File: src/rtl/dsp_mac_seq_if.sv
// Handshake and datapath-control bundle between a MAC datapath owner and its sequencer.
interface dsp_mac_seq_if #(
  parameter int unsigned CNT_W = 8
);
  logic             start;
  logic [CNT_W-1:0] len;
  logic             in_valid;
  logic             in_ready;
  logic             ce_in;
  logic             ce_m;
  logic             ce_p;
  logic             acc_clr;
  logic             busy;
  logic             done;

  modport master (
    output start, len, in_valid,
    input  in_ready, ce_in, ce_m, ce_p, acc_clr, busy, done
  );

  modport slave (
    input  start, len, in_valid,
    output in_ready, ce_in, ce_m, ce_p, acc_clr, busy, done
  );
endinterface

File: src/rtl/dsp_mac_seq.sv
// Sequencer for a 3-stage (A/B -> M -> P) multiply-accumulate datapath: accepts N samples,
// steers the stage clock enables and clears the accumulator on the first product.
module dsp_mac_seq #(
  parameter int unsigned CNT_W = 8
) (
  input logic           clk,
  input logic           rst,
  dsp_mac_seq_if.slave  bus
);

  typedef enum logic [1:0] {StIdle, StLoad, StDrain, StDone} state_e;

  state_e           state_q, state_d;
  logic [CNT_W-1:0] cnt_q, cnt_d;
  logic             first_q, first_d;
  logic [1:0]       vld_q, fst_q;
  logic             in_ready, ce_in;

  always_ff @(posedge clk) begin
    if (rst) begin
      state_q <= StIdle;
      cnt_q   <= '0;
      first_q <= 1'b0;
      vld_q   <= 2'b00;
      fst_q   <= 2'b00;
    end else begin
      state_q <= state_d;
      cnt_q   <= cnt_d;
      first_q <= first_d;
      vld_q   <= {vld_q[0], ce_in};
      fst_q   <= {fst_q[0], ce_in & first_q};
    end
  end

  always_comb begin
    state_d  = state_q;
    cnt_d    = cnt_q;
    first_d  = first_q;
    in_ready = (state_q == StLoad);
    ce_in    = bus.in_valid & in_ready;

    unique case (state_q)
      StIdle: begin
        if (bus.start) begin
          if (bus.len != '0) begin
            state_d = StLoad;
            cnt_d   = bus.len;
            first_d = 1'b1;
          end else begin
            state_d = StDone;
          end
        end
      end
      StLoad: begin
        if (ce_in) begin
          cnt_d   = cnt_q - CNT_W'(1);
          first_d = 1'b0;
          if (cnt_q == CNT_W'(1)) state_d = StDrain;
        end
      end
      // Last product reaches P exactly when only the older token slot is occupied.
      StDrain: begin
        if (vld_q == 2'b10) state_d = StDone;
      end
      StDone: begin
        state_d = StIdle;
      end
      default: begin
        state_d = StIdle;
      end
    endcase
  end

  assign bus.in_ready = in_ready;
  assign bus.ce_in    = ce_in;
  assign bus.ce_m     = vld_q[0];
  assign bus.ce_p     = vld_q[1];
  assign bus.acc_clr  = vld_q[1] & fst_q[1];
  assign bus.busy     = (state_q != StIdle);
  assign bus.done     = (state_q == StDone);

endmodule

File: src/flat_wrapper.sv
// flat-port wrapper written by rule: the top's interface ports become plain ports
module dsp_mac_seq_flat 
#(
  parameter int unsigned CNT_W = 8
)
  (clk, rst, bus_start, bus_len, bus_in_valid, bus_in_ready, bus_ce_in, bus_ce_m, bus_ce_p, bus_acc_clr, bus_busy, bus_done);
  dsp_mac_seq_if #(.CNT_W(CNT_W)) bus_i ();
  input logic clk;
  input logic rst;
  input wire logic [$bits(bus_i.start)-1:0] bus_start;
  input wire logic [$bits(bus_i.len)-1:0] bus_len;
  input wire logic [$bits(bus_i.in_valid)-1:0] bus_in_valid;
  output wire logic [$bits(bus_i.in_ready)-1:0] bus_in_ready;
  output wire logic [$bits(bus_i.ce_in)-1:0] bus_ce_in;
  output wire logic [$bits(bus_i.ce_m)-1:0] bus_ce_m;
  output wire logic [$bits(bus_i.ce_p)-1:0] bus_ce_p;
  output wire logic [$bits(bus_i.acc_clr)-1:0] bus_acc_clr;
  output wire logic [$bits(bus_i.busy)-1:0] bus_busy;
  output wire logic [$bits(bus_i.done)-1:0] bus_done;
  assign bus_i.start = bus_start;
  assign bus_i.len = bus_len;
  assign bus_i.in_valid = bus_in_valid;
  assign bus_in_ready = bus_i.in_ready;
  assign bus_ce_in = bus_i.ce_in;
  assign bus_ce_m = bus_i.ce_m;
  assign bus_ce_p = bus_i.ce_p;
  assign bus_acc_clr = bus_i.acc_clr;
  assign bus_busy = bus_i.busy;
  assign bus_done = bus_i.done;
  dsp_mac_seq #(.CNT_W(CNT_W)) u_core (.clk(clk), .rst(rst), .bus(bus_i));
endmodule
File: config.mk
export PLATFORM = ihp-sg13g2
export DESIGN_NAME = dsp_mac_seq_flat
export DESIGN_NICKNAME = d
export VERILOG_FILES = /design/src/rtl/dsp_mac_seq_if.sv /design/src/rtl/dsp_mac_seq.sv /design/src/flat_wrapper.sv
export SDC_FILE = /design/constraint.sdc
export NUM_CORES = 1
export LEC_CHECK = 0
export ABC_AREA = 0
export BUFFER_PORTS_ARGS = -buffer_cell sg13g2_buf_2
export CORE_AREA = 18 18 81 84
export DETAILED_ROUTE_END_ITERATION = 10
export DIE_AREA = 0 0 99 102
export HOLD_SLACK_MARGIN = 0.12
export PLACE_DENSITY_LB_ADDON = 0.15
export SLEW_MARGIN = 5
export SYNTH_ARGS = -nofsm -noshare
export SYNTH_HDL_FRONTEND = slang
export SYNTH_SLANG_ARGS = --single-unit
File: constraint.sdc
create_clock -name clk -period 1.3 [get_ports clk]
set_input_delay 0.26 -clock clk [delete_from_list [all_inputs] [get_ports clk]]
set_output_delay 0.26 -clock clk [all_outputs]
set_load 0.01 [all_outputs]
# [Word level (Yosys, flattened, before mapping)]
# Index checks and enable logic that the tools add are counted.
[totals] in_bits=12 register_bits=15
[op_classes] n_eq_ne=10 mux=14 bitwise=3 add_sub_neg=1 n_reduce_logical=6
[op_table] op="$mux 8" n=3
[op_table] op="$pmux 8 s2" n=1
[op_table] op="$mux 2" n=5
[op_table] op="$eq 8x1->1 const B" n=1
[op_table] op="$ne 2x1->1 const B" n=4
[op_table] op="$pmux 2 s4" n=1
[op_table] op="$reduce_and 4->1" n=2
[op_table] op="$reduce_bool 8->1" n=1
[op_table] op="$sub 8x1->8 const B" n=1
[op_table] op="$eq 2x2->1 const B" n=3
[op_table] op="$reduce_bool 2->1" n=2
[op_table] op="$and 1x1->1" n=3
[op_table] op="$mux 1" n=3
[op_table] op="$eq 2x1->1 const B" n=1
[op_table] op="$logic_not 2->1" n=1
[op_table] op="$ne 2x2->1 const B" n=1
[op_table] op="$pmux 1 s2" n=1

# [Logic depth before layout (Yosys ltp)]
[logic_depth] word_depth=4 mapped_depth=7 depth_no_buf=6

# [Worst setup path after synthesis]
# No wires, ideal clock.
[synth_path] kind="input to register" startpoint="input bus_len[6]" endpoint="register u_core.cnt_q[6]" cell_stages=6 n_path_buf=1 setup_slack_ns=0.218 arrival_ns=0.945 cell_sequence="or4_1 nor3_2 or3_1 buf_4 or3_1 a221oi_1"
[synth_via] elab_chain_cells=3
[synth_rtl] item="start, declared" line_no="flat_wrapper.sv:11" rtl="input wire logic [$bits(bus_i.len)-1:0] bus_len;"
[synth_rtl] item="$reduce_bool 8->1 / $mux 8 (equally long branches)" line_no="dsp_mac_seq.sv:45" rtl="if (bus.len != '0) begin"
[synth_rtl] item="$ne 2x1->1 (no line) / $mux 8 (equally long branches)"
[synth_rtl] item="$reduce_and 4->1 (no line) / $pmux 8 s2 (equally long branches)"
[synth_rtl] item="end signal, assigned" line_no="dsp_mac_seq.sv:28" rtl="cnt_q <= cnt_d;"
[synth_rtl] item="end, declared" line_no="dsp_mac_seq.sv:14" rtl="logic [CNT_W-1:0] cnt_q, cnt_d;"
# Parallel ways exist; a longest one is shown, timed or not. The select of a mux whose other input is x is not followed.
# A chain may end at the register's enable or synchronous reset.

# [Worst setup path in the final report]
[layout_path] startpoint="register u_core.state_q[0]" endpoint="register u_core.cnt_q[7]"
[layout_via] elab_chain_cells=4
[layout_rtl] item="start, declared" line_no="dsp_mac_seq.sv:13" rtl="state_e state_q, state_d;"
[layout_rtl] item="start signal, assigned" line_no="dsp_mac_seq.sv:21" rtl="state_q <= StIdle;"
[layout_rtl] item="start signal, assigned" line_no="dsp_mac_seq.sv:27" rtl="state_q <= state_d;"
[layout_rtl] item="$eq 2x1->1" line_no="dsp_mac_seq.sv:39, dsp_mac_seq.sv:42"
[layout_rtl] item="$and 1x1->1" line_no="dsp_mac_seq.sv:40" rtl="ce_in = bus.in_valid & in_ready;"
[layout_rtl] item="$ne 2x1->1 (no line)"
[layout_rtl] item="$reduce_and 4->1 (no line)"
# Parallel ways exist; a longest one is shown, timed or not.

==> flow_metrics.tcl <==
set metrics [dict create \
    hold_violations 0 \
    port_buffers 18 \
    synth_area_um2 1600 \
    drt_iter0_markers 91 \
    multiInputGateArea_um2 758 \
    vias_per_cell 5.71 \
    start_util_pct 40.0 \
    leakage_uw 0.137 \
    drt_pass1_iterations 4 \
    nNetsFinal 152 \
    synth_comb_area_leader "simple AND/OR/NAND/NOR gates" \
    drv_fanout 0 \
    antenna_found_initial 0 \
    clk_latency_ns 0.19 \
    ant_nets 0 \
    synthDistinctLibCells 28 \
    tightest_slew_ns 0.254 \
    status "finished, final reports clean" \
    fin_crit_sh_pct 86.7 \
    cts_setup_buffers 0 \
    fill_cells 260 \
    row_count 17 \
    cts.sinks 15 \
    io_pins 19 \
    grt_pass1_wl_um 5200 \
    h-tree-depth 2 \
    n_antenna_cell 0 \
    crit_fanout 8 \
    grt_start_max_net_pins 9 \
    regArea_um2 737 \
    numCtsBuffers 5 \
    synth_ff_type "dfrbpq_1" \
    whs_ns 0.250 \
    path_class "reg2reg" \
    die_h_um 102 \
    track_usage_pct 4.86 \
    fin_crit_ns 1.13 \
    slew_headroom_pct 89.9 \
    clockBufferDepth 2 \
    grt_pass1_vias 857 \
    worstReg2RegEnd "u_core.cnt_q[7]$_SDFFE_PP0P_" \
    clock.fmax_mhz 887 \
    setup_viol_count_final 0 \
    ys_ff_latch 15 \
    overflow 0 \
    routedWlPerCell_um 22.6 \
    area_delta_synth_final_pct 18.0 \
    maxSlewViolCount 0 \
    endpoint_kind "register" \
    yosys-top-cells-count "dfrbpq_1, nor2_1, a21oi_1, o21ai_1, and2_1" \
    yosys.area_share.simple_pct 26.5 \
    core_region_area_um2 4010 \
    path_clk_slew_ns 0.05 \
    holdPathStages 2 \
    cts-root-buf "buf_2" \
    num_vias 793 \
    hold_end "u_core.vld_q[1]$_SDFF_PP0_" \
    vdd_ir_drop_max_mv 8.44 \
    synth.avg_cell_area_um2 16.0 \
    hold_start "rst" \
    synth_compound_area_share_pct 16.1 \
    gp_congestion 0.474 \
    synth_top_cell_area_share_pct 45.9 \
    drc 0 \
    hold_class "in2reg" \
    yosys_warnings 1 \
    worst_setup_path_start_kind "register" \
    critPathArrivalTime_ns 1.17 \
    muxShareOfSynthArea_pct 3.51 \
    seq_area_frac_synth_pct 45.9 \
    wirelength_um 3140 \
    yosys.area.top_type "dfrbpq_1" \
    cap_violations 0 \
    die_area_um2 10100 \
    die_x_um 99 \
    r2r_slack_ns 0.17 \
    hpwl_um 2430 \
    synthCells 100 \
    cts_tree "built" \
    fin_skew_ns 0.00698 \
    synthXorXnorAreaFrac_pct 0.906 \
    fin_setup_tns_ns 0 \
    layout-drive-gt1-share_pct 22.3 \
    tap-cell-count 0 \
    worstReg2RegStart "u_core.state_q[0]$_SDFFE_PP0P_" \
    reg2reg_depth 5 \
    cp.required_ns 1.34 \
    yosys-top-cells-area "dfrbpq_1, a21oi_1, o21ai_1" \
    power_density_nw_per_um2 776 \
    rsz0062_at_grt "no" \
    synth.most_common_cell "dfrbpq_1" \
]
cell usage in the layout, fill, tap and decap left out:
cell / n
a21o_1: 1
a21oi_1: 11
a221oi_1: 3
a22oi_1: 1
and2_1: 7
buf_1: 6
buf_2: 23
dfrbpq_1: 14
dfrbpq_2: 1
inv_1: 5
inv_2: 1
mux2_1: 2
mux2_2: 1
nand2_1: 3
nand2b_1: 2
nand2b_2: 1
nand4_1: 3
nor2_1: 12
nor2b_1: 6
nor3_1: 2
nor3_2: 2
nor4_2: 1
o21ai_1: 10
or2_2: 1
or3_1: 2
or4_1: 2
tiehi: 15
xor2_1: 1
worst max-delay path by stage:
stage,to,startpoint,slack (ns)
after CTS,bus_ce_in,u_core.state_q[0]$_SDFFE_PP0P_,0.03
after floorplan,u_core.cnt_q[6]$_SDFFE_PP0P_,bus_len[6],0.22
after global routing,bus_ce_in,u_core.state_q[1]$_SDFFE_PP0P_,0.06
after global placement,u_core.cnt_q[7]$_SDFFE_PP0P_,bus_len[6],0.10
final,u_core.cnt_q[7]$_SDFFE_PP0P_,u_core.state_q[0]$_SDFFE_PP0P_,0.17
after detailed placement,u_core.cnt_q[7]$_SDFFE_PP0P_,bus_len[6],0.05
cell type report:
class	instances	share of cell area, %
clock inverters	1	0.288
multi-input cells	74	40.1
flip-flops and latches	15	39.0
inverters	5	1.54
clock buffers	5	2.40
repair buffers	24	10.9
tie cells	15	5.76
logic make-up (layout without fill, tap and decap cells):
kind of cell | count (synthesis) | count (layout)
AO/OA/AOI/OAI | 26 | 26
XOR/XNOR | 1 | 1
AND/OR/NAND/NOR | 44 | 44
buffers and inverters | 10 | 35
other | 1 | 15
flip-flops | 15 | 15
multiplexers | 3 | 3
worst max-delay path, cell delays in order (launching register included):
cell,delay (ns)
dfrbpq_2,0.22
nor2b_1,0.10
a21oi_1,0.08
or3_1,0.23
or3_1,0.19
a221oi_1,0.16
flip-flops by register name, indices dropped and copies added (netlist names):
name and flops:
u_core.cnt_q 8, u_core.fst_q 2, u_core.state_q 2, u_core.vld_q 2
u_core.first_q 1
per-layer routing:
layer	routed length [um]	up-vias	share of wire (%)	track usage, %
Metal2	1610	348	51	11.8
Metal3	1390	24	44	7.99
Metal5	0	-	0	0
Metal4	134	0	4.3	0
Metal1	-	421	-	-
stage by stage:
| step | util [%] | instances | total power, uW | cell area [um2] | worst slack, ns |
|---|---|---|---|---|---|
| 3_5_place_dp | 45.7 | 133 | 1280 | 1830 | 0.0517 |
| 3_3_place_gp | 45.7 | 133 | 1270 | 1830 | 0.101 |
| 6_report | 47.1 | 139 | 1470 | 1890 | 0.172 |
| 2_1_floorplan | - | 114 | 1180 | 1700 | 0.218 |
| 4_1_cts | 47.0 | 139 | 1470 | 1880 | 0.0273 |
| 5_1_grt | 47.1 | 139 | 1570 | 1890 | 0.0644 |
power breakdown:
part	total [uW]	internal [uW]	switching [uW]
combinational	463	207	256
clock	187	78.3	108
sequential	817	755	62.0
total	1470	1040	426
timing repair:
item	in CTS	in global routing
hold buffers	0	0
gates resized for setup	0	2
endpoints found under the hold margin	0	0
endpoints found under the setup margin	0	1
Power figures use the tool's default switching activity.
